This run uses the ASAP7 PDK with modified .lib files. The gates' delay, capacitance and power values were changed, so the results differ from those of the original ASAP7. The other PDK files (.lef, .gds, wire RC) are unchanged.

[src/rtl/arith_exec_port_pkg.sv]
// Shared definitions for the dual-lane arithmetic execution port:
// opcode values, function-type encodings and flag bit positions.
package arith_exec_port_pkg;

  localparam logic [6:0] OP_NOP = 7'h00;
  localparam logic [6:0] OP_ADD = 7'h01;
  localparam logic [6:0] OP_SUB = 7'h02;
  localparam logic [6:0] OP_AND = 7'h03;
  localparam logic [6:0] OP_OR  = 7'h04;
  localparam logic [6:0] OP_XOR = 7'h05;
  localparam logic [6:0] OP_SHL = 7'h06;
  localparam logic [6:0] OP_SHR = 7'h07;
  localparam logic [6:0] OP_MOV = 7'h08;
  localparam logic [6:0] OP_MUL = 7'h09;
  localparam logic [6:0] OP_CMP = 7'h0A;

  typedef enum logic [1:0] {
    FT_ARITH  = 2'b00,
    FT_LDST   = 2'b01,
    FT_BRANCH = 2'b10,
    FT_RSVD   = 2'b11
  } ftype_e;

  localparam int FLAG_Z = 3;
  localparam int FLAG_N = 2;
  localparam int FLAG_C = 1;
  localparam int FLAG_V = 0;

  function automatic logic op_is_legal(input logic [6:0] op);
    return (op <= OP_CMP);
  endfunction

endpackage

[src/rtl/arith_lane.sv]
// One execution lane: E1 operand capture (with MUL partial products),
// E2 ALU, flag update, writeback strobe and retired counter.
module arith_lane
  import arith_exec_port_pkg::*;
#(
  parameter int DATA_W = 16,
  parameter int ADDR_W = 5
) (
  input  logic              clk_i,
  input  logic              rst_ni,
  input  logic              enable_i,
  input  logic              wb_i,
  input  logic [6:0]        op_i,
  input  logic [ADDR_W-1:0] addr_i,
  input  logic [DATA_W-1:0] prim_i,
  input  logic [DATA_W-1:0] sec_i,
  input  logic [1:0]        ftype_i,
  input  logic              suppress_i,
  output logic              wb_next_o,
  output logic [ADDR_W-1:0] addr_next_o,
  output logic              wb_o,
  output logic [ADDR_W-1:0] wb_addr_o,
  output logic [DATA_W-1:0] wb_val_o,
  output logic [3:0]        flags_o,
  output logic              illegal_o,
  output logic [15:0]       retired_o
);

  localparam int HALF = DATA_W / 2;
  localparam int MSB  = DATA_W - 1;

  logic              e1_valid_d, e1_valid_q;
  logic              e1_wb_d, e1_wb_q;
  logic [6:0]        e1_op_d, e1_op_q;
  logic [ADDR_W-1:0] e1_addr_d, e1_addr_q;
  logic [DATA_W-1:0] e1_prim_d, e1_prim_q;
  logic [DATA_W-1:0] e1_sec_d, e1_sec_q;
  logic [DATA_W-1:0] e1_pp_lo_d, e1_pp_lo_q;
  logic [DATA_W-1:0] e1_pp_hi_d, e1_pp_hi_q;
  logic [DATA_W-1:0] sec_lo_s, sec_hi_s;

  logic [DATA_W:0]   sum_s, diff_s, shl_s, shr_s;
  logic [DATA_W-1:0] res_s;
  logic              carry_s, ovf_s, legal_s, exec_s;
  logic [3:0]        flags_new_s;

  logic              wb_d, wb_q;
  logic [ADDR_W-1:0] wb_addr_d, wb_addr_q;
  logic [DATA_W-1:0] wb_val_d, wb_val_q;
  logic [3:0]        flags_d, flags_q;
  logic              illegal_d, illegal_q;
  logic [15:0]       retired_d, retired_q;

  // E1 capture; the multiplier is split into two half-width partial products here
  always_comb begin
    e1_valid_d = enable_i & (ftype_i == FT_ARITH);
    e1_wb_d    = wb_i;
    e1_op_d    = op_i;
    e1_addr_d  = addr_i;
    e1_prim_d  = prim_i;
    e1_sec_d   = sec_i;
    sec_lo_s   = {{(DATA_W-HALF){1'b0}}, sec_i[HALF-1:0]};
    sec_hi_s   = {{HALF{1'b0}}, sec_i[DATA_W-1:HALF]};
    e1_pp_lo_d = prim_i * sec_lo_s;
    e1_pp_hi_d = prim_i * sec_hi_s;
  end

  // E2 ALU evaluated in DATA_W+1 bits so carry/borrow fall out of the top bit
  always_comb begin
    sum_s   = {1'b0, e1_prim_q} + {1'b0, e1_sec_q};
    diff_s  = {1'b0, e1_prim_q} - {1'b0, e1_sec_q};
    shl_s   = {1'b0, e1_prim_q} << e1_sec_q[3:0];
    shr_s   = {e1_prim_q, 1'b0} >> e1_sec_q[3:0];
    res_s   = {DATA_W{1'b0}};
    carry_s = 1'b0;
    ovf_s   = 1'b0;
    case (e1_op_q)
      OP_ADD: begin
        res_s   = sum_s[DATA_W-1:0];
        carry_s = sum_s[DATA_W];
        ovf_s   = (e1_prim_q[MSB] == e1_sec_q[MSB]) & (sum_s[MSB] != e1_prim_q[MSB]);
      end
      OP_SUB, OP_CMP: begin
        res_s   = diff_s[DATA_W-1:0];
        carry_s = diff_s[DATA_W];
        ovf_s   = (e1_prim_q[MSB] != e1_sec_q[MSB]) & (diff_s[MSB] != e1_prim_q[MSB]);
      end
      OP_AND: res_s = e1_prim_q & e1_sec_q;
      OP_OR:  res_s = e1_prim_q | e1_sec_q;
      OP_XOR: res_s = e1_prim_q ^ e1_sec_q;
      OP_SHL: begin
        res_s   = shl_s[DATA_W-1:0];
        carry_s = shl_s[DATA_W];
      end
      OP_SHR: begin
        res_s   = shr_s[DATA_W:1];
        carry_s = shr_s[0];
      end
      OP_MOV: res_s = e1_sec_q;
      OP_MUL: res_s = e1_pp_lo_q + (e1_pp_hi_q << HALF);
      default: res_s = {DATA_W{1'b0}};
    endcase
    flags_new_s         = 4'b0000;
    flags_new_s[FLAG_Z] = (res_s == {DATA_W{1'b0}});
    flags_new_s[FLAG_N] = res_s[MSB];
    flags_new_s[FLAG_C] = carry_s;
    flags_new_s[FLAG_V] = ovf_s;
  end

  // E2 qualification: strobe, illegal pulse, flag and counter updates
  always_comb begin
    legal_s     = op_is_legal(e1_op_q);
    exec_s      = e1_valid_q & legal_s & (e1_op_q != OP_NOP);
    wb_next_o   = exec_s & e1_wb_q & (e1_op_q != OP_CMP);
    addr_next_o = e1_addr_q;
    wb_d        = wb_next_o & ~suppress_i;
    illegal_d   = e1_valid_q & ~legal_s;
    if (exec_s) begin
      flags_d   = flags_new_s;
      retired_d = retired_q + 16'd1;
    end else begin
      flags_d   = flags_q;
      retired_d = retired_q;
    end
    if (wb_d) begin
      wb_addr_d = e1_addr_q;
      wb_val_d  = res_s;
    end else begin
      wb_addr_d = wb_addr_q;
      wb_val_d  = wb_val_q;
    end
  end

  // Pipeline and architectural state registers
  always_ff @(posedge clk_i or negedge rst_ni) begin
    if (!rst_ni) begin
      e1_valid_q <= 1'b0;
      e1_wb_q    <= 1'b0;
      e1_op_q    <= 7'h00;
      e1_addr_q  <= {ADDR_W{1'b0}};
      e1_prim_q  <= {DATA_W{1'b0}};
      e1_sec_q   <= {DATA_W{1'b0}};
      e1_pp_lo_q <= {DATA_W{1'b0}};
      e1_pp_hi_q <= {DATA_W{1'b0}};
      wb_q       <= 1'b0;
      wb_addr_q  <= {ADDR_W{1'b0}};
      wb_val_q   <= {DATA_W{1'b0}};
      flags_q    <= 4'b0000;
      illegal_q  <= 1'b0;
      retired_q  <= 16'h0000;
    end else begin
      e1_valid_q <= e1_valid_d;
      e1_wb_q    <= e1_wb_d;
      e1_op_q    <= e1_op_d;
      e1_addr_q  <= e1_addr_d;
      e1_prim_q  <= e1_prim_d;
      e1_sec_q   <= e1_sec_d;
      e1_pp_lo_q <= e1_pp_lo_d;
      e1_pp_hi_q <= e1_pp_hi_d;
      wb_q       <= wb_d;
      wb_addr_q  <= wb_addr_d;
      wb_val_q   <= wb_val_d;
      flags_q    <= flags_d;
      illegal_q  <= illegal_d;
      retired_q  <= retired_d;
    end
  end

  assign wb_o      = wb_q;
  assign wb_addr_o = wb_addr_q;
  assign wb_val_o  = wb_val_q;
  assign flags_o   = flags_q;
  assign illegal_o = illegal_q;
  assign retired_o = retired_q;

endmodule

[src/rtl/arith_exec_port.sv]
// Dual-lane arithmetic execution port. Lane B is the younger instruction, so a
// same-address writeback collision drops lane A's strobe before it is registered.
module arith_exec_port
  import arith_exec_port_pkg::*;
#(
  parameter int DATA_W = 16,
  parameter int ADDR_W = 5
) (
  input  logic              clock_i,
  input  logic              reset_i,
  input  logic              enableA_i,
  input  logic              enableB_i,
  input  logic              wbA_i,
  input  logic              wbB_i,
  input  logic [6:0]        opCodeA_i,
  input  logic [6:0]        opCodeB_i,
  input  logic [ADDR_W-1:0] regAddrA_i,
  input  logic [ADDR_W-1:0] regAddrB_i,
  input  logic [DATA_W-1:0] primOperandA_i,
  input  logic [DATA_W-1:0] primOperandB_i,
  input  logic [DATA_W-1:0] secOperandA_i,
  input  logic [DATA_W-1:0] secOperandB_i,
  input  logic [1:0]        functionTypeA_i,
  input  logic [1:0]        functionTypeB_i,
  output logic              wbA_arith_o,
  output logic              wbB_arith_o,
  output logic [ADDR_W-1:0] wbAddrA_arith_o,
  output logic [ADDR_W-1:0] wbAddrB_arith_o,
  output logic [DATA_W-1:0] wbValA_arith_o,
  output logic [DATA_W-1:0] wbValB_arith_o,
  output logic [3:0]        flagsA_o,
  output logic [3:0]        flagsB_o,
  output logic              illegalA_o,
  output logic              illegalB_o,
  output logic [15:0]       retiredA_o,
  output logic [15:0]       retiredB_o
);

  logic              wb_next_a_s, wb_next_b_s, suppress_a_s;
  logic [ADDR_W-1:0] addr_next_a_s, addr_next_b_s;

  // Collision check uses the E2 next-state strobes so the output stays registered
  always_comb begin
    suppress_a_s = wb_next_a_s & wb_next_b_s & (addr_next_a_s == addr_next_b_s);
  end

  arith_lane #(.DATA_W(DATA_W), .ADDR_W(ADDR_W)) u_lane_a (
    .clk_i      (clock_i),
    .rst_ni     (reset_i),
    .enable_i   (enableA_i),
    .wb_i       (wbA_i),
    .op_i       (opCodeA_i),
    .addr_i     (regAddrA_i),
    .prim_i     (primOperandA_i),
    .sec_i      (secOperandA_i),
    .ftype_i    (functionTypeA_i),
    .suppress_i (suppress_a_s),
    .wb_next_o  (wb_next_a_s),
    .addr_next_o(addr_next_a_s),
    .wb_o       (wbA_arith_o),
    .wb_addr_o  (wbAddrA_arith_o),
    .wb_val_o   (wbValA_arith_o),
    .flags_o    (flagsA_o),
    .illegal_o  (illegalA_o),
    .retired_o  (retiredA_o)
  );

  arith_lane #(.DATA_W(DATA_W), .ADDR_W(ADDR_W)) u_lane_b (
    .clk_i      (clock_i),
    .rst_ni     (reset_i),
    .enable_i   (enableB_i),
    .wb_i       (wbB_i),
    .op_i       (opCodeB_i),
    .addr_i     (regAddrB_i),
    .prim_i     (primOperandB_i),
    .sec_i      (secOperandB_i),
    .ftype_i    (functionTypeB_i),
    .suppress_i (1'b0),
    .wb_next_o  (wb_next_b_s),
    .addr_next_o(addr_next_b_s),
    .wb_o       (wbB_arith_o),
    .wb_addr_o  (wbAddrB_arith_o),
    .wb_val_o   (wbValB_arith_o),
    .flags_o    (flagsB_o),
    .illegal_o  (illegalB_o),
    .retired_o  (retiredB_o)
  );

endmodule

[config.mk]
export PLATFORM = asap7
export DESIGN_NAME = arith_exec_port
export DESIGN_NICKNAME = d
export VERILOG_FILES = /design/src/rtl/arith_exec_port_pkg.sv /design/src/rtl/arith_lane.sv /design/src/rtl/arith_exec_port.sv
export SDC_FILE = /design/constraint.sdc
export NUM_CORES = 1
export LEC_CHECK = 0
export BUFFER_PORTS_ARGS = -buffer_cell BUFx2_ASAP7_75t_R
export CORE_MARGIN = 1.2
export CORE_UTILIZATION = 30
export CORNER = WC
export CTS_CLUSTER_DIAMETER = 50
export DETAILED_ROUTE_END_ITERATION = 6
export HOLD_SLACK_MARGIN = 5.0
export SETUP_SLACK_MARGIN = 15.0
export SLEW_MARGIN = 5
export SYNTH_ARGS = -nofsm -noshare
export SYNTH_HDL_FRONTEND = slang
export SYNTH_SLANG_ARGS = --single-unit
export WC_NLDM_LIB_FILES = /design/modified/asap7sc7p5t_AO_RVT_SS_nldm_211120.lib /design/modified/asap7sc7p5t_INVBUF_RVT_SS_nldm_220122.lib /design/modified/asap7sc7p5t_OA_RVT_SS_nldm_211120.lib /design/modified/asap7sc7p5t_SIMPLE_RVT_SS_nldm_211120.lib /design/modified/asap7sc7p5t_SEQ_RVT_SS_nldm_220123.lib
[constraint.sdc]
# times in ps, capacitances in fF
create_clock -name clock_i -period 3010 [get_ports clock_i]
set_input_delay 451.5 -clock clock_i [delete_from_list [all_inputs] [get_ports clock_i]]
set_output_delay 451.5 -clock clock_i [all_outputs]
set_load 0.5 [all_outputs]
[asap7_excerpts/config.mk]
# Some lines of asap7/config.mk
# The design's config.mk overrides what is set with ?=.
export DONT_USE_CELLS          = *x1p*_ASAP7* *xp*_ASAP7*
export DONT_USE_CELLS          += SDF* ICG*
export IO_PLACER_H             ?= M4
export IO_PLACER_V             ?= M5
export MIN_ROUTING_LAYER       ?= M2
export MIN_CLK_ROUTING_LAYER   ?= M4
export MAX_ROUTING_LAYER       ?= M7
[asap7_excerpts/tech.lef]
# Some lines of asap7/lef/asap7_tech_1x_201209.lef
LAYER M2
  TYPE ROUTING ;
  DIRECTION HORIZONTAL ;
  WIDTH 0.018 ;
  PITCH 0.045 0.036 ;
END M2
LAYER M3
  TYPE ROUTING ;
  DIRECTION VERTICAL ;
  PITCH 0.036 ;
  WIDTH 0.018 ;
END M3
LAYER M4
  TYPE ROUTING ;
  DIRECTION HORIZONTAL ;
  PITCH 0.048 ;
  WIDTH 0.024 ;
END M4
LAYER M5
  TYPE ROUTING ;
  DIRECTION VERTICAL ;
  PITCH 0.048 ;
  WIDTH 0.024 ;
END M5
LAYER M6
  TYPE ROUTING ;
  DIRECTION HORIZONTAL ;
  PITCH 0.064 ;
  WIDTH 0.032 ;
END M6
LAYER M7
  TYPE ROUTING ;
  DIRECTION VERTICAL ;
  PITCH 0.064 ;
  WIDTH 0.032 ;
  TYPE ROUTING ;
  DIRECTION VERTICAL ;
END M7
# Some lines of asap7/lef/asap7sc7p5t_28_R_1x_220121a.lef
SITE asap7sc7p5t
  CLASS CORE ;
  SIZE 0.054 BY 0.270 ;
END asap7sc7p5t
[asap7_excerpts/setRC.tcl]
# Some lines of asap7/setRC.tcl
# Resistance in kohm and capacitance in fF, per um of wire. Final timing uses extracted values instead.
set_layer_rc -layer M2 -resistance 4.62311E-02 -capacitance 1.84542E-01
set_layer_rc -layer M3 -resistance 3.63251E-02 -capacitance 1.53955E-01
set_layer_rc -layer M4 -resistance 2.03083E-02 -capacitance 1.89434E-01
set_layer_rc -layer M5 -resistance 1.93005E-02 -capacitance 1.71593E-01
set_layer_rc -layer M6 -resistance 1.18619E-02 -capacitance 1.76146E-01
set_layer_rc -layer M7 -resistance 1.25311E-02 -capacitance 1.47030E-01
set_wire_rc -signal -resistance 3.23151E-02 -capacitance 1.73323E-01
set_wire_rc -clock -resistance 5.13971E-02 -capacitance 1.44549E-01
[asap7_excerpts/modified/cells.lib]
/* modified .lib (not the original values) */
/* An excerpt, not the whole library; the values are the modified ones that the flow read. It holds,
   for a selection of cell families, the type with the most instances after synthesis (run 1). Some
   cells of the worst setup path after synthesis (run 1) are included. Some of that path's arcs have
   their delay table, with only the index points near the path's slews and loads. Of an arc's
   conditions, only those that set its delay on the path are kept. Further tables are examples, with
   their first few index points only. All files have the units and conditions of the first.
   Everything else is left out. */
/* /design/modified/asap7sc7p5t_AO_RVT_SS_nldm_211120.lib (modified) */
library (asap7sc7p5t_AO_RVT_SS_nldm_211120) {
  delay_model : table_lookup;
  capacitive_load_unit (1,ff);
  leakage_power_unit : "1pW";
  time_unit : "1ps";
  voltage_unit : "1V";
  input_threshold_pct_fall : 50;
  input_threshold_pct_rise : 50;
  nom_voltage : 0.63;
  output_threshold_pct_fall : 50;
  output_threshold_pct_rise : 50;
  slew_lower_threshold_pct_fall : 10;
  slew_lower_threshold_pct_rise : 10;
  slew_upper_threshold_pct_fall : 90;
  slew_upper_threshold_pct_rise : 90;
  lu_table_template (delay_template_7x7_x1) {
    variable_1 : input_net_transition;
    variable_2 : total_output_net_capacitance;
  }
  cell (AO21x1_ASAP7_75t_R) {
    area : 0.08748;
    leakage_power () {
      value : 3223.05;
    }
    pin (Y) {
      direction : output;
      function : "(A1 * A2) + (B)";
    }
    pin (A1) {
      direction : input;
      capacitance : 0.4682;
    }
    pin (A2) {
      direction : input;
      capacitance : 0.480709;
    }
    pin (B) {
      direction : input;
      capacitance : 0.481518;
    }
  }
  cell (AO22x1_ASAP7_75t_R) {
    area : 0.13122;
    pin (Y) {
      direction : output;
      function : "(A1 * A2) + (B1 * B2)";
      timing () {
        related_pin : "B2";
        timing_sense : positive_unate;
        timing_type : combinational;
        when : "(!A1 * A2 * B1)";
        cell_fall (delay_template_7x7_x1) {
          index_1 ("20, 40, 80");
          index_2 ("0.72, 1.44, 2.88");
          values ( \
            "38.3336, 43.1124, 51.1075", \
            "44.1863, 48.8213, 56.9695", \
            "53.9039, 58.8532, 67.1894" \
          );
        }
      }
    }
    pin (A1) {
      direction : input;
      capacitance : 0.316148;
    }
    pin (A2) {
      direction : input;
      capacitance : 0.346418;
    }
    pin (B1) {
      direction : input;
      capacitance : 0.336527;
    }
    pin (B2) {
      direction : input;
      capacitance : 0.359797;
    }
  }
}
/* /design/modified/asap7sc7p5t_INVBUF_RVT_SS_nldm_220122.lib (modified) */
library (asap7sc7p5t_INVBUF_RVT_SS_nldm_211120) {
  lu_table_template (delay_template_7x7_x1) {
    variable_1 : input_net_transition;
    variable_2 : total_output_net_capacitance;
  }
  cell (BUFx2_ASAP7_75t_R) {
    area : 0.0729;
    leakage_power () {
      value : 2564.82;
    }
    pin (Y) {
      direction : output;
      function : "A";
      timing () {
        related_pin : "A";
        timing_sense : positive_unate;
        timing_type : combinational;
        cell_rise (delay_template_7x7_x1) {
          index_1 ("5, 10, 20, 40, 80");
          index_2 ("2.88, 5.76");
          values ( \
            "39.8044, 52.7496", \
            "42.3783, 55.1903", \
            "47.1283, 60.0855", \
            "56.2745, 69.2437", \
            "70.1309, 83.27" \
          );
        }
      }
    }
    pin (A) {
      direction : input;
      capacitance : 0.491305;
    }
  }
  cell (INVx1_ASAP7_75t_R) {
    area : 0.04374;
    leakage_power () {
      value : 1004.16;
    }
    pin (Y) {
      direction : output;
      function : "!A";
      timing () {
        related_pin : "A";
        timing_sense : negative_unate;
        timing_type : combinational;
        cell_rise (delay_template_7x7_x1) {
          index_1 ("10, 20, 40");
          index_2 ("0.72, 1.44, 2.88, 5.76");
          values ( \
            "11.2373, 15.7681, 24.6635, 42.3366", \
            "14.6016, 19.2276, 28.143, 45.7953", \
            "19.361, 25.7532, 35.4296, 53.1329" \
          );
        }
      }
    }
    pin (A) {
      direction : input;
      capacitance : 0.4688;
    }
  }
}
/* /design/modified/asap7sc7p5t_OA_RVT_SS_nldm_211120.lib (modified) */
library (asap7sc7p5t_OA_RVT_SS_nldm_211120) {
  lu_table_template (delay_template_7x7_x1) {
    variable_1 : input_net_transition;
    variable_2 : total_output_net_capacitance;
  }
  cell (OA211x2_ASAP7_75t_R) {
    area : 0.11664;
    leakage_power () {
      value : 3569.1;
    }
    pin (Y) {
      direction : output;
      function : "(A1 * B * C) + (A2 * B * C)";
    }
    pin (A1) {
      direction : input;
      capacitance : 0.425367;
    }
    pin (A2) {
      direction : input;
      capacitance : 0.452519;
    }
    pin (B) {
      direction : input;
      capacitance : 0.343045;
    }
    pin (C) {
      direction : input;
      capacitance : 0.352647;
    }
  }
  cell (OA22x2_ASAP7_75t_R) {
    area : 0.1458;
    pin (Y) {
      direction : output;
      function : "(A1 * B1) + (A1 * B2) + (A2 * B1) + (A2 * B2)";
      timing () {
        related_pin : "B1";
        timing_sense : positive_unate;
        timing_type : combinational;
        when : "(A1 * !A2 * !B2)";
        cell_fall (delay_template_7x7_x1) {
          index_1 ("20, 40, 80");
          index_2 ("1.44, 2.88");
          values ( \
            "64.1638, 72.4925", \
            "71.5148, 79.8334", \
            "84.2417, 92.7904" \
          );
        }
      }
    }
    pin (A1) {
      direction : input;
      capacitance : 0.475178;
    }
    pin (A2) {
      direction : input;
      capacitance : 0.511039;
    }
    pin (B1) {
      direction : input;
      capacitance : 0.433105;
    }
    pin (B2) {
      direction : input;
      capacitance : 0.48254;
    }
  }
}
/* /design/modified/asap7sc7p5t_SIMPLE_RVT_SS_nldm_211120.lib (modified) */
library (asap7sc7p5t_SIMPLE_RVT_SS_nldm_211120) {
  lu_table_template (delay_template_7x7_x1) {
    variable_1 : input_net_transition;
    variable_2 : total_output_net_capacitance;
  }
  power_lut_template (power_template_7x7_x1) {
    variable_1 : input_transition_time;
    variable_2 : total_output_net_capacitance;
  }
  cell (AND2x2_ASAP7_75t_R) {
    area : 0.08748;
    leakage_power () {
      value : 2732.74;
    }
    pin (Y) {
      direction : output;
      function : "(A * B)";
      timing () {
        related_pin : "B";
        timing_sense : positive_unate;
        timing_type : combinational;
        cell_rise (delay_template_7x7_x1) {
          index_1 ("40, 80, 160");
          index_2 ("1.44, 2.88");
          values ( \
            "50.9008, 58.2373", \
            "62.8792, 70.4322", \
            "79.3471, 87.2053" \
          );
        }
      }
    }
    pin (A) {
      direction : input;
      capacitance : 0.340097;
    }
    pin (B) {
      direction : input;
      capacitance : 0.372695;
    }
  }
  cell (FAx1_ASAP7_75t_R) {
    area : 0.20412;
    leakage_power () {
      value : 2787.85;
    }
    pin (CON) {
      direction : output;
      function : "(!A * !B) + (!A * !CI) + (!B * !CI)";
      internal_power () {
        related_pin : "CI";
        when : "(!A * B)";
        rise_power (power_template_7x7_x1) {
          index_1 ("5, 10");
          index_2 ("0.72, 1.44");
          values ( \
            "0.152549, 0.153092", \
            "0.151619, 0.152557" \
          );
        }
      }
    }
    pin (SN) {
      direction : output;
      function : "(A * B * !CI) + (A * !B * CI) + (!A * B * CI) + (!A * !B * !CI)";
      timing () {
        related_pin : "A";
        timing_sense : non_unate;
        timing_type : combinational;
        cell_fall (delay_template_7x7_x1) {
          index_1 ("20, 40");
          index_2 ("0.72, 1.44");
          values ( \
            "64.6259, 87.5708", \
            "69.9532, 93.0232" \
          );
        }
      }
    }
    pin (A) {
      direction : input;
      capacitance : 1.47965;
    }
    pin (B) {
      direction : input;
      capacitance : 1.619;
    }
    pin (CI) {
      direction : input;
      capacitance : 1.22857;
    }
  }
  cell (NAND2x1_ASAP7_75t_R) {
    area : 0.08748;
    leakage_power () {
      value : 1091.29;
    }
    pin (Y) {
      direction : output;
      function : "(!A) + (!B)";
      timing () {
        related_pin : "A";
        timing_sense : negative_unate;
        timing_type : combinational;
        cell_rise (delay_template_7x7_x1) {
          index_1 ("5, 10");
          index_2 ("0.72, 1.44, 2.88");
          values ( \
            "17.9645, 23.6608, 34.8133", \
            "19.9377, 25.6829, 36.8818" \
          );
        }
      }
    }
    pin (A) {
      direction : input;
      capacitance : 0.712172;
    }
    pin (B) {
      direction : input;
      capacitance : 0.711822;
    }
  }
  cell (NOR2x1_ASAP7_75t_R) {
    area : 0.08748;
    leakage_power () {
      value : 2623.91;
    }
    pin (Y) {
      direction : output;
      function : "(!A * !B)";
      timing () {
        related_pin : "A";
        timing_sense : negative_unate;
        timing_type : combinational;
        cell_rise (delay_template_7x7_x1) {
          index_1 ("5, 10, 20");
          index_2 ("0.72, 1.44");
          values ( \
            "21.7537, 29.0079", \
            "24.2998, 31.6078", \
            "28.7074, 36.07" \
          );
        }
      }
    }
    pin (A) {
      direction : input;
      capacitance : 1.04363;
    }
    pin (B) {
      direction : input;
      capacitance : 1.06078;
    }
  }
  cell (OR2x2_ASAP7_75t_R) {
    area : 0.08748;
    leakage_power () {
      value : 2043.6;
    }
    pin (Y) {
      direction : output;
      function : "(A) + (B)";
      timing () {
        related_pin : "A";
        timing_sense : positive_unate;
        timing_type : combinational;
        cell_rise (delay_template_7x7_x1) {
          index_1 ("5, 10, 20");
          index_2 ("1.44, 2.88");
          values ( \
            "33.661, 40.5079", \
            "36.0909, 42.9313", \
            "40.695, 47.5178" \
          );
        }
      }
    }
    pin (A) {
      direction : input;
      capacitance : 0.430461;
    }
    pin (B) {
      direction : input;
      capacitance : 0.443007;
    }
  }
  cell (TIEHIx1_ASAP7_75t_R) {
    area : 0.04374;
    leakage_power () {
      value : 1.68149;
    }
    pin (H) {
      direction : output;
      function : "1";
    }
  }
  cell (XNOR2x2_ASAP7_75t_R) {
    area : 0.16038;
    leakage_power () {
      value : 6067.93;
    }
    pin (Y) {
      direction : output;
      function : "(A * B) + (!A * !B)";
      timing () {
        related_pin : "B";
        timing_sense : negative_unate;
        timing_type : combinational;
        when : "!A";
        cell_rise (delay_template_7x7_x1) {
          index_1 ("5, 10, 20");
          index_2 ("1.44, 2.88");
          values ( \
            "48.9739, 54.9929", \
            "50.3913, 56.4144", \
            "53.798, 59.8118" \
          );
        }
      }
      internal_power () {
        related_pin : "B";
        when : "!A";
        rise_power (power_template_7x7_x1) {
          index_1 ("5, 10, 20");
          index_2 ("1.44, 2.88");
          values ( \
            "0.519973, 0.527391", \
            "0.515215, 0.522477", \
            "0.510521, 0.517826" \
          );
        }
      }
    }
    pin (A) {
      direction : input;
      capacitance : 0.793928;
    }
    pin (B) {
      direction : input;
      capacitance : 0.755736;
    }
  }
}
/* /design/modified/asap7sc7p5t_SEQ_RVT_SS_nldm_220123.lib (modified) */
library (asap7sc7p5t_SEQ_RVT_SS_nldm_220123) {
  lu_table_template (delay_template_7x7) {
    variable_1 : input_net_transition;
    variable_2 : total_output_net_capacitance;
  }
  power_lut_template (passive_power_template_7x1) {
    variable_1 : input_transition_time;
  }
  cell (DFFASRHQNx1_ASAP7_75t_R) {
    area : 0.37908;
    leakage_power () {
      value : 3884.26;
    }
    pin (QN) {
      direction : output;
      function : "IQN";
      timing () {
        related_pin : "CLK";
        timing_sense : non_unate;
        timing_type : rising_edge;
        cell_rise (delay_template_7x7) {
          index_1 ("5, 10, 20");
          index_2 ("0.72, 1.44, 2.88");
          values ( \
            "81.444, 90.2253, 104.786", \
            "83.4333, 92.2305, 106.787", \
            "87.4491, 96.2547, 110.813" \
          );
        }
      }
    }
    pin (CLK) {
      direction : input;
      capacitance : 0.312467;
      internal_power () {
        when : "(!D * !RESETN * !SETN * !QN)";
        rise_power (passive_power_template_7x1) {
          index_1 ("5, 10, 20");
          values ( \
            "0.18255, 0.181199, 0.179057" \
          );
        }
      }
    }
    pin (D) {
      direction : input;
      capacitance : 0.380024;
    }
    pin (RESETN) {
      direction : input;
      capacitance : 0.506898;
    }
    pin (SETN) {
      direction : input;
      capacitance : 0.739015;
    }
    ff (IQN,IQNN) {
      clear : "!SETN";
      clocked_on : "CLK";
      next_state : "!D";
      preset : "!RESETN";
    }
  }
}
# results with the modified .lib
# Cells and area after synthesis (run 1), for the excerpt's cell types
[synth_cell_usage] cell="INVx1" count=381 total_area_um2=16.665
[synth_cell_usage] cell="AND2x2" count=320 total_area_um2=27.994
[synth_cell_usage] cell="DFFASRHQNx1" count=226 total_area_um2=85.672
[synth_cell_usage] cell="XNOR2x2" count=219 total_area_um2=35.123
[synth_cell_usage] cell="BUFx2" count=201 total_area_um2=14.653
[synth_cell_usage] cell="FAx1" count=152 total_area_um2=31.026
[synth_cell_usage] cell="NAND2x1" count=145 total_area_um2=12.685
[synth_cell_usage] cell="OA211x2" count=135 total_area_um2=15.746
[synth_cell_usage] cell="AO21x1" count=120 total_area_um2=10.498
[synth_cell_usage] cell="OR2x2" count=96 total_area_um2=8.398
[synth_cell_usage] cell="NOR2x1" count=54 total_area_um2=4.724
[synth_cell_usage] cell="OA22x2" count=27 total_area_um2=3.937
[synth_cell_usage] cell="AO22x1" count=16 total_area_um2=2.100
[synth_cell_usage] cell="TIEHIx1" count=1 total_area_um2=0.044
[synth_cell_usage] cell="other types (30)" count=706 total_area_um2=85.147
[synth_cell_usage] cell="total" count=2799 total_area_um2=354.411

# Cell delays on the worst setup path before layout (run 1)
# No wires, ideal clock.
[synth_path_start] path_type="in2reg" input_arrival_ps=451.5
[synth_arcs] cell="BUFx2" arc="A to Y" edge_in_out="rise to rise" input_transition_ps=0.0 fanout=8 load_cap_fF=4.19 arc_delay_ps=43.2 t_out_ps=494.7
[synth_arcs] cell="BUFx2" arc="A to Y" edge_in_out="rise to rise" input_transition_ps=47.6 fanout=10 load_cap_fF=4.94 arc_delay_ps=68.2 t_out_ps=562.9
[synth_arcs] cell="BUFx2" arc="A to Y" edge_in_out="rise to rise" input_transition_ps=55.2 fanout=10 load_cap_fF=4.80 arc_delay_ps=70.2 t_out_ps=633.1
[synth_arcs] cell="AND2x2" arc="B to Y" edge_in_out="rise to rise" input_transition_ps=54.2 fanout=1 load_cap_fF=1.48 arc_delay_ps=55.4 t_out_ps=688.5
[synth_arcs] cell="FAx1" arc="A to SN" edge_in_out="rise to fall" input_transition_ps=25.9 fanout=1 load_cap_fF=0.47 arc_delay_ps=58.2 t_out_ps=746.7
[synth_arcs] cell="INVx1" arc="A to Y" edge_in_out="fall to rise" input_transition_ps=34.0 fanout=1 load_cap_fF=1.48 arc_delay_ps=24.1 t_out_ps=770.7
[synth_arcs] cell="FAx1" arc="A to SN" edge_in_out="rise to fall" input_transition_ps=29.0 fanout=1 load_cap_fF=0.47 arc_delay_ps=59.0 t_out_ps=829.7
[synth_arcs] cell="INVx1" arc="A to Y" edge_in_out="fall to rise" input_transition_ps=34.4 fanout=1 load_cap_fF=1.48 arc_delay_ps=24.2 t_out_ps=853.9
[synth_arcs] cell="FAx1" arc="A to SN" edge_in_out="rise to fall" input_transition_ps=29.1 fanout=1 load_cap_fF=0.47 arc_delay_ps=59.0 t_out_ps=912.9
[synth_arcs] cell="INVx1" arc="A to Y" edge_in_out="fall to rise" input_transition_ps=34.5 fanout=1 load_cap_fF=1.62 arc_delay_ps=25.1 t_out_ps=938.0
[synth_arcs] cell="FAx1" arc="B to SN" edge_in_out="rise to fall" input_transition_ps=30.8 fanout=4 load_cap_fF=2.29 arc_delay_ps=117.1 t_out_ps=1055.1
[synth_arcs] cell="OA221x2" arc="A2 to Y" edge_in_out="fall to fall" input_transition_ps=83.5 fanout=1 load_cap_fF=0.43 arc_delay_ps=109.3 t_out_ps=1164.4
[synth_arcs] cell="OA22x2" arc="B1 to Y" edge_in_out="fall to fall" input_transition_ps=25.3 fanout=2 load_cap_fF=1.57 arc_delay_ps=66.9 t_out_ps=1231.3
[synth_arcs] cell="MAJx2" arc="C to Y" edge_in_out="fall to fall" input_transition_ps=29.7 fanout=1 load_cap_fF=0.78 arc_delay_ps=47.5 t_out_ps=1278.8
[synth_arcs] cell="MAJx2" arc="C to Y" edge_in_out="fall to fall" input_transition_ps=18.3 fanout=3 load_cap_fF=1.74 arc_delay_ps=48.1 t_out_ps=1326.8
[synth_arcs] cell="OA22x2" arc="B2 to Y" edge_in_out="fall to fall" input_transition_ps=23.4 fanout=1 load_cap_fF=0.36 arc_delay_ps=60.2 t_out_ps=1387.0
[synth_arcs] cell="AO22x1" arc="B2 to Y" edge_in_out="fall to fall" input_transition_ps=23.6 fanout=2 load_cap_fF=1.57 arc_delay_ps=44.9 t_out_ps=1431.9
[synth_arcs] cell="MAJx2" arc="C to Y" edge_in_out="fall to fall" input_transition_ps=26.7 fanout=1 load_cap_fF=0.78 arc_delay_ps=46.6 t_out_ps=1478.5
[synth_arcs] cell="MAJx2" arc="C to Y" edge_in_out="fall to fall" input_transition_ps=18.3 fanout=1 load_cap_fF=0.68 arc_delay_ps=43.9 t_out_ps=1522.4
[synth_arcs] cell="XNOR2x2" arc="B to Y" edge_in_out="fall to rise" input_transition_ps=16.5 fanout=1 load_cap_fF=0.38 arc_delay_ps=48.2 t_out_ps=1570.6
[synth_capture] t_arrival_ps=1570.6 t_required_ps=2972.9 setup_slack_ps=1402.3

# results with the modified .lib
==> results of run 1 <==
[registers in the layout, summed over array words and instances, names as in the netlist, 7 cells and up]
signal / flops
u_lane_a.wb_val_o: 16
u_lane_b.e1_sec_q: 16
u_lane_b.e1_pp_lo_q: 16
u_lane_b.retired_o: 16
u_lane_b.e1_pp_hi_q: 8
u_lane_a.e1_pp_lo_q: 16
u_lane_a.e1_prim_q: 16
u_lane_b.e1_op_q: 7
u_lane_a.e1_op_q: 7
u_lane_b.e1_prim_q: 16
u_lane_a.e1_sec_q: 16
u_lane_b.wb_val_o: 16
u_lane_a.retired_o: 16
u_lane_a.e1_pp_hi_q: 8
[worst max-delay path, cell delays in order]
cell and delay [ps]:
BUFx2 76, AND2x2 74, XNOR2x2 65, XNOR2x2 53, FAx1 67, INVx1 28
FAx1 59, INVx1 27, FAx1 127, BUFx2 82, BUFx2 55, AO21x1 33
OA22x2 65, MAJx2 49, MAJx2 50, OA22x2 63, AO22x1 47, MAJx2 48
MAJx2 45, XNOR2x2 49
[logic make-up (layout without fill, tap and decap cells)]
family / after synthesis / in the layout / synth area share
compound gates: 584 / 584 / 0.196
xor+xnor: 288 / 288 / 0.130
fa+ha+maj: 242 / 242 / 0.121
buf+inv: 584 / 618 / 0.0889
flops: 226 / 226 / 0.242
other cells: 1 / 226 / 0.000123
simple gates: 874 / 874 / 0.222
[layout make-up]
cell class,instances,area [sq um],share of cell area
Tap cell,316,9.21,0.0242
Multi-Input combinational cell,1988,237,0.623
Sequential cell,226,85.7,0.225
Clock inverter,10,1.43,0.00375
Tie cell,226,9.89,0.0260
Clock buffer,16,4.46,0.0117
Timing Repair Buffer,211,16.0,0.0421
Inverter,381,16.7,0.0440
[final timing paths]
kind                                           start                 endpoint  slack (ps)  cells past startpoint
worst max-delay path               primOperandB_i[2]  u_lane_b.e1_pp_lo_q[15]        1529                     20
worst min-delay path             u_lane_a.flags_o[1]      u_lane_a.flags_o[1]          87                      1
worst max register to register  u_lane_a.e1_sec_q[1]    u_lane_a.wb_val_o[13]        1841                     16
worst min register to register   u_lane_a.flags_o[1]      u_lane_a.flags_o[1]          87                      1
max in group asynchronous                    reset_i   u_lane_b.e1_pp_lo_q[1]        2399                      3
min in group asynchronous                    reset_i         u_lane_a.e1_wb_q         293                      1
[power breakdown]
part            total, W  internal [W]  switching (W)
clock network  0.0000550     0.0000321      0.0000228
registers      0.0000712     0.0000616     0.00000910
logic           0.000228      0.000142      0.0000818
[metal layers]
layer	share of wire	GRT usage
M4	0.10	0.0186
M7	0	0
M3	0.47	0.151
M6	0	0
M5	0.024	0.0136
M2	0.40	0.198
[synthesized netlist by cell type, drive strengths merged, types with 4 or more instances]
cell	n	area, sq um
AND5	11	1.28
OA31	9	1.97
AOI211	4	0.700
AO21	120	10.5
OAI22	4	0.583
OA211	135	15.7
MAJ	90	11.8
OR3	95	8.31
OR5	11	1.28
BUF	203	14.9
OA221	6	1.40
OR2	96	8.40
OA222	24	4.20
OA21	132	13.5
XNOR2	220	35.3
AOI21	21	2.45
OR4	31	3.16
AO221	8	1.17
XOR2	68	10.9
AOI221	9	1.84
AND2	320	28.0
AOI22	5	0.729
NAND2	145	12.7
DFFASRHQN	226	85.7
FA	152	31.0
AND3	63	5.51
AO31	5	1.17
OAI21	25	2.92
OA33	9	1.31
OA22	27	3.94
AO22	16	2.10
AND4	43	4.39
NOR2	54	4.72
INV	381	16.7
AO32	19	2.22
[through the flow]
stage | instance area, sq um | total power (W) | setup slack, ps | std cells
2_1_floorplan | 364 | 0.000272 | 1402 | 3024
3_3_place_gp | 375 | 0.000300 | 1371 | 3346
3_5_place_dp | 375 | 0.000301 | 1361 | 3346
4_1_cts | 380 | 0.000356 | 1542 | 3372
5_1_grt | 381 | 0.000369 | 1499 | 3374
6_report | 381 | 0.000354 | 1529 | 3374
==> metrics.txt, run 1 <==
result of the run=complete, no violations; clock-pin slew reported for the worst setup and hold paths after clock tree synthesis=29 ps; ratio of final minimum period to clock period=0.492; Setup Total Neg Slack=0 ps; power per unit of standard cell area=931 nW/um^2; Setup CP Type=in2reg; vias in the first global route=22,900; most common cell after layout, fill and taps aside=INVx1; average routed wire per standard cell=2.70 microns; Detailed Place HPWL=7050 microns; arrival time of data at the critical path endpoint=1614 ps; Detail Route M3 WL=4290 microns; first-pass GRT wire length=13,400 microns; data required time at the worst endpoint=3143 ps; routed length on M2=3660 microns; cts hold-fix bufs=0; layout overhead on the synthesized area=7.39%; number of synthesized register bits=226; worst-case headroom to the max-slew limit=0.134; fraction of the yosys area taken by sequential cells=0.242; FILL cells=5,589; worst hold-check slack=86.6 ps; Syn Inst Count=2,799; count of unique library cells instantiated by Yosys=44; count of buffers inserted at the top-level ports=183; core region area=1170 sq um; number of nets with antenna violations after detailed routing=0; Max-cap violations=0; ratio of cells with drive above 1 in the final layout=0.454; number of clock sinks=226; number of vias per cell=7.67; slew at the pin with the worst max-slew slack=277 ps; die outline height=36.8 microns; min-delay worst type=reg2reg; asr flop ratio synth=1.00; Fmax achieved=675 MHz; Tmin final=1481 ps; pin count of the biggest net entering global routing=68; global placer's final weighted congestion=0.613; unrepaired setup endpoints after global routing=false; buffer type at the clock tree root=BUFx8; number of gates resized after cts=0; violation count after the first detailed-route iteration=668; crit-path max FO=19; number of detailed-route iterations in the first pass=4; Overall Global Routing Usage=0.0782; Ant. Diodes=0; post-CTS setup buffer count=0; Post-Syn Area per Cell=0.127 sq um; total of warnings raised by yosys=1; count of nets after finishing=3,299; number of cell rows=126; area of the die=1350 sq um; number of levels the H-tree was split into=1; total number of vias=25,900; Final Max Tran Viols=0; utilization after layout=0.326; DRC violation count after routing=0; Setup-failing EPs final=0; Leak Pwr=5320 nW; total standard cell area after synthesis=354 sq um; final setup skew=14.2 ps; number of buffers between clock root and the deepest sink=3; effective utilization at floorplan=0.304; global route total overflow=0; Worst Setup End Kind=register; count of pins on the block boundary=184; M4 wire length=935 microns; primary flip-flop cell chosen by synthesis mapping=DFFASRHQNx1; total CTS buffers=15; Horiz. Die Dim=36.8 microns; Max rail drop VDD=0.443 mV; TritonCTS clock tree=done; WL final=9100 microns; type of element launching the critical path=input pin; Worst-Skew Late Latency=173 ps; highest-count cells in the layout ignoring fill and taps=INVx1 (376), AND2x2 (320), DFFASRHQNx1 (226), TIEHIx1 (226), XNOR2x2 (219); number of failing hold endpoints at the final stage=0
Note: power is estimated with default switching activity, not from simulation.
==> inputs of run 2 (changes only) <==
clock period = 1240 ps   (was 3010 ps; I/O delays follow)
# results with the modified .lib
==> run 2 against run 1 <==
  * Die area unchanged
  * Sequential share of layout area decreased by 0.36 points
  * Critical endpoint unchanged
  * Clock power increased by 130%
  * First-iteration DRC count increased by 20%
  * Largest power group unchanged
  * Critical path type unchanged
  * Global-route usage increased by 0.15 points
==> metrics.txt, run 2 (same netlist as run 1, synthesis figures left out) <==
result of the run=complete, no violations; overall power consumption=0.000864 W (+140%); post-CTS setup buffer count=0 (unchanged); number of buffers between clock root and the deepest sink=3 (unchanged); routed length on M2=3680 microns (+0.57%); R2R cell count=11 (-5); slew at the pin with the worst max-slew slack=276 ps (-1.69 ps); number of gates resized after cts=0 (unchanged); TritonCTS clock tree=done; violation count after the first detailed-route iteration=801 (+20%); count of buffers inserted at the top-level ports=183 (unchanged); global placer's final weighted congestion=0.621 (+1.2%); Max-cap violations=0 (unchanged); clock-pin slew reported for the worst setup and hold paths after clock tree synthesis=28 ps (about the same); power per unit of standard cell area=2230 nW/um^2 (+140%); worst-case register-to-register setup slack=214 ps (-1627 ps); global route total overflow=0 (unchanged); crit-path max FO=4 (-15); Setup CP Type=in2reg; number of detailed-route iterations in the first pass=4 (unchanged); pin count of the biggest net entering global routing=60 (-12%); most common cell after layout, fill and taps aside=INVx1; average routed wire per standard cell=2.69 microns (-0.44%); vias in the first global route=23,500 (+2.7%); Fmax achieved=900 MHz; Leak Pwr=5480 nW (+2.9%); Ant. Diodes=0 (unchanged); count of pins on the block boundary=184 (unchanged); min-delay worst type=in2reg; launch point of the worst hold path=opCodeB_i[6]; number of levels the H-tree was split into=1 (unchanged); Max rail drop VDD=1.21 mV (+170%); effective utilization at floorplan=0.304 (unchanged); first-pass GRT wire length=13,700 microns (+2.1%); layout overhead on the synthesized area=9.14%; core region area=1170 sq um (unchanged); Horiz. Die Dim=36.8 microns (unchanged); area of the die=1350 sq um (unchanged); Worst-Skew Late Latency=167 ps (-6 ps); final setup skew=13.4 ps (-0.809 ps); destination of the worst hold path=u_lane_b.e1_op_q[6]; number of failing hold endpoints at the final stage=0 (unchanged); buffer type at the clock tree root=BUFx8; Detail Route M3 WL=4410 microns (+2.7%); DRC violation count after routing=0 (unchanged); number of clock sinks=226 (unchanged); Setup-failing EPs final=0 (unchanged); M4 wire length=887 microns (-5.1%); count of nets after finishing=3,370 (+2.2%); data required time at the worst endpoint=1370 ps (-1773 ps); total CTS buffers=14 (-1); FILL cells=5,618 (+0.52%); Final Max Tran Viols=0 (unchanged); highest-count cells in the layout ignoring fill and taps=INVx1 (378), AND2x2 (317), DFFASRHQNx1 (226), TIEHIx1 (226), XNOR2x2 (219); number of cell rows=126 (unchanged); critical register-to-register path startpoint=u_lane_b.e1_sec_q[1]; number of vias per cell=7.68 (about the same); worst reg2reg endpoint=u_lane_b.flags_o[3]; type of element launching the critical path=input pin; worst hold-check slack=22.3 ps (-64.3 ps); Tmin final=1111 ps; die outline height=36.8 microns (unchanged); WL final=9250 microns (+1.6%); ratio of cells with drive above 1 in the final layout=0.466 (+0.0119); cts hold-fix bufs=0 (unchanged); worst-case headroom to the max-slew limit=0.139 (+0.00528); Detailed Place HPWL=7340 microns (+4.1%); ratio of final minimum period to clock period=0.896; total number of vias=26,400 (+2.1%); number of nets with antenna violations after detailed routing=0 (unchanged); Worst Setup End Kind=register; number of instances on the worst hold path=1 (unchanged); Overall Global Routing Usage=0.0797 (+0.00154); arrival time of data at the critical path endpoint=1240 ps (-374 ps); unrepaired setup endpoints after global routing=false
==> run 2: where the power goes <==
part,internal (W),leakage (nW),switching (W),total (W)
logic,0.000360,4830,0.000198,0.000563
clock network,0.0000769,145,0.0000515,0.000129
registers,0.000150,504,0.0000224,0.000173
==> run 2: final cells by class <==
type | count | area [sq um] | share of cell area
clock buffers | 17 | 4.55 | 0.0118
clock inverters | 7 | 0.787 | 0.00204
tie cells | 226 | 9.89 | 0.0256
inverters | 381 | 16.7 | 0.0433
flip-flops and latches | 226 | 85.7 | 0.221
multi-input cells | 1988 | 237 | 0.614
repair buffers | 283 | 22.6 | 0.0584
well taps | 316 | 9.21 | 0.0238
==> run 2: worst max-delay path, stage by stage <==
cell	delay, ps
BUFx2	42
BUFx3	50
AND2x2	46
FAx1	62
INVx1	25
FAx1	63
INVx1	25
FAx1	68
INVx1	28
FAx1	122
OA221x2	113
OA22x2	70
MAJx2	48
MAJx2	49
OA22x2	62
AO22x2	44
MAJx2	44
MAJx2	42
XNOR2x2	49
==> run 2: stage by stage <==
step	TNS (ps)	cell area [sq um]	std cells	util	setup slack, ps
after global placement	-46.7	381	3420	0.327	-32.3
after global routing	0	387	3444	0.332	93.4
final	0	387	3444	0.332	129
after CTS	0	387	3444	0.332	136
after floorplan	-3.19	365	3024	-	-3.19
after detailed placement	-70.6	381	3420	0.327	-41.8
==> run 2: worst max-delay path by stage <==
stage,start,cells after the start,slack [ps],to
after CTS,secOperandB_i[3],17,136,u_lane_b.e1_pp_lo_q[15]
after detailed placement,secOperandB_i[3],17,-42,u_lane_b.e1_pp_lo_q[15]
after global routing,secOperandB_i[3],17,93,u_lane_b.e1_pp_lo_q[15]
after global placement,primOperandB_i[0],19,-32,u_lane_b.e1_pp_lo_q[15]
final,primOperandB_i[0],19,129,u_lane_b.e1_pp_lo_q[15]
after floorplan,primOperandB_i[0],19,-3,u_lane_b.e1_pp_lo_q[15]
==> run 2: per-layer routing <==
metal / GRT usage / up-vias / part of all wire
M7: 0 / - / 0
M6: 0 / 0 / 0
M5: 0.0165 / 2 / 0.030
M4: 0.0159 / 209 / 0.096
M3: 0.157 / 1560 / 0.48
M2: 0.198 / 15300 / 0.40
M1: - / 9383 / -
==> inputs of run 3 (changes only) <==
BUFFER_PORTS_ARGS = unset   (was -buffer_cell BUFx2_ASAP7_75t_R)
DONT_BUFFER_PORTS = 1   (was unset)
clock period = 1200 ps   (was 1240 ps; I/O delays follow)
# results with the modified .lib
==> run 3 against run 2 <==
  * Clock power increased by 19%
  * Worst setup slack better by 24 ps
  * Worst hold slack worse by 3.9 ps
  * Clock skew rose by 1.3 ps
  * Routed wire length increased by 2.1%
  * Flip-flop and latch count unchanged
  * Combinational power decreased by 2%
  * Via count decreased by 1.2%
  * Critical path depth shrank 5
  * Cell count down 2.4%
  * Sequential share of layout area increased by 0.30 points
  * Critical path type is now reg2reg
==> metrics.txt, run 3 (same netlist as run 1, synthesis figures left out) <==
share of power burned in registers=0.204 (+0.004); count of nets after finishing=3,285 (-2.5%); non-filler cells, final=3,361 (-2.4%); switching part of the total power=0.313 (-0.00178); result of the run=complete, no violations; final setup skew=14.7 ps (+1.30 ps); TritonCTS clock tree=done; number of vias per cell=7.77 (+1.2%); slew at the pin with the worst max-slew slack=267 ps (-8.91 ps); vias in the first global route=22,900 (-2.4%); destination of the worst hold path=u_lane_a.e1_prim_q[8]; Detail Route M3 WL=4420 microns (+0.39%); number of failing hold endpoints at the final stage=0 (unchanged); M4 wire length=941 microns (+6.1%); core region area=1170 sq um (unchanged); global placer's final weighted congestion=0.618 (-0.42%); R2R cell count=14 (+3); number of cell rows=126 (unchanged); least setup slack across all paths after layout=154 ps (+24.4 ps); number of instances on the worst hold path=1 (unchanged); worst reg2reg endpoint=u_lane_a.flags_o[3]; die outline height=36.8 microns (unchanged); number of clock sinks=226 (unchanged); most common cell after layout, fill and taps aside=INVx1; Horiz. Die Dim=36.8 microns (unchanged); number of buffers between clock root and the deepest sink=3 (unchanged); count of pins on the block boundary=184 (unchanged); Largest stage delay, worst path=152 ps (+31 ps); Ant. Diodes=0 (unchanged); crit-path max FO=9 (+5); origin of the worst setup path=u_lane_a.e1_prim_q[0]; cts hold-fix bufs=145 (+145); DRC violation count after routing=0 (unchanged); average routed wire per standard cell=2.81 microns (+4.6%); placement-stage cell area=362 sq um (-5.1%); Int Power=0.000604 W (+3.0%); Clk pwr share=0.174 (+0.025); worst-case register-to-register setup slack=154 ps (-61 ps); WL final=9450 microns (+2.1%); routed length on M2=3830 microns (+4.1%); summed area of non-filler cells in the final layout=382 sq um (-1.3%); highest-count cells in the layout ignoring fill and taps=INVx1 (378), AND2x2 (315), DFFASRHQNx1 (226), TIEHIx1 (226), XNOR2x2 (219); Setup-failing EPs final=0 (unchanged); Overall Global Routing Usage=0.0814 (+0.00167); placed instance count=3,170 (-7.3%); Leak Pwr=5280 nW (-3.6%); Setup CP Type=reg2reg; effective utilization at floorplan=0.304 (unchanged); utilization after layout=0.327 (-0.00439); total CTS buffers=17 (+3); cells traversed along the worst timing path=NOR2x1, FAx1, INVx1, FAx1, MAJx2, OA221x2, OA31x2, OA211x2, OA211x2, MAJx2, OAI21x1, XNOR2x2, AOI221x1, AO32x1; Worst Setup End Kind=register; Max rail drop VDD=1.36 mV (+12%); Worst-Skew Late Latency=173 ps (+5 ps); first-pass GRT wire length=13,800 microns (+0.93%); clock-pin slew reported for the worst setup and hold paths after clock tree synthesis=27 ps (about the same); post-CTS setup buffer count=0 (unchanged); count of buffers inserted at the top-level ports=0 (-100%); number of detailed-route iterations in the first pass=4 (unchanged); slowest library cell on the worst path=DFFASRHQNx1; buffer type at the clock tree root=BUFx8; launch point of the worst hold path=primOperandA_i[8]; Max-cap violations=0 (unchanged); total number of vias=26,100 (-1.2%); FILL cells=5,414 (-3.6%); min-delay worst type=in2reg; data required time at the worst endpoint=1338 ps (-31 ps); Sequential cell area=85.7 sq um (unchanged); unrepaired setup endpoints after global routing=false; power per unit of standard cell area=2320 nW/um^2 (+4.0%); Tmin final=1046 ps; ratio of final minimum period to clock period=0.872; Placement Setup Slack=13.3 ps (+55.2 ps); area of the die=1350 sq um (unchanged); Detailed Place HPWL=7090 microns (-3.4%); combinational share of power=0.622 (-0.029); number of nets with antenna violations after detailed routing=0 (unchanged); type of element launching the critical path=register; critical register-to-register path startpoint=u_lane_a.e1_prim_q[0]; arrival time of data at the critical path endpoint=1185 ps (-56 ps); layout overhead on the synthesized area=7.70%; worst-case headroom to the max-slew limit=0.167 (+0.0278); number of levels the H-tree was split into=1 (unchanged); violation count after the first detailed-route iteration=703 (-12%); Final Max Tran Viols=0 (unchanged); pin count of the biggest net entering global routing=227 (+280%); net switching power=0.000277 W (+2.1%); Fmax achieved=956 MHz; multi-input combinational cell area=237 sq um (about the same); global route total overflow=0 (unchanged); ratio of cells with drive above 1 in the final layout=0.451 (-0.0146)
## run 3: stage by stage
stage / power [W] / hold slack (ps) / setup TNS, ps
floorplan: 0.000678 / 81.9 / -37.2
global placement: 0.000720 / 86.8 / 0
detailed placement: 0.000723 / 86.1 / 0
CTS: 0.000890 / 5.04 / 0
global route: 0.000923 / 5.27 / 0
finish: 0.000887 / 18.4 / 0
## run 3: worst max path at each step
stage | endpoint | slack, ps | depth (start not counted)
CTS | u_lane_a.flags_o[3] | 159 | 14
global placement | u_lane_a.e1_pp_lo_q[15] | 13 | 17
global route | u_lane_a.flags_o[3] | 121 | 14
detailed placement | u_lane_a.e1_pp_lo_q[15] | 13 | 17
floorplan | u_lane_b.e1_pp_lo_q[15] | -37 | 19
finish | u_lane_a.flags_o[3] | 154 | 14
## run 3: metal layers
layer,GRT usage,up-vias,part of all wire
M1,-,9214,-
M6,0,0,0
M5,0.0151,2,0.027
M3,0.157,1715,0.47
M7,0,-,0
M2,0.207,15000,0.41
M4,0.0184,148,0.10
## run 3: final cells by class
type                            count  share of cell area
Clock buffer                       21              0.0142
Sequential cell                   226               0.224
Timing Repair Buffer              195              0.0411
Inverter                          381              0.0439
Tap cell                          316              0.0241
Tie cell                          226              0.0259
Multi-Input combinational cell   1988               0.622
Clock inverter                      8             0.00420
## run 3: power by group through the flow
stage	clock network, W	logic (W)	registers [W]
after floorplan	0	0.000508	0.000170
after global placement	0	0.000537	0.000183
after detailed placement	0	0.000540	0.000183
after CTS	0.000158	0.000552	0.000181
after global routing	0.000164	0.000576	0.000182
final	0.000154	0.000552	0.000181
## run 3: worst max-delay path: cells and delay by family, from the launching register on
family                     cells  cell delay [ps]
xor gates and xnor gates       1               74
adders and majority gates      4              220
buffers and inverters          1               28
DFF                            1              152
and+or+nand+nor                1               65
AOI/OAI and AO/OA              7              467
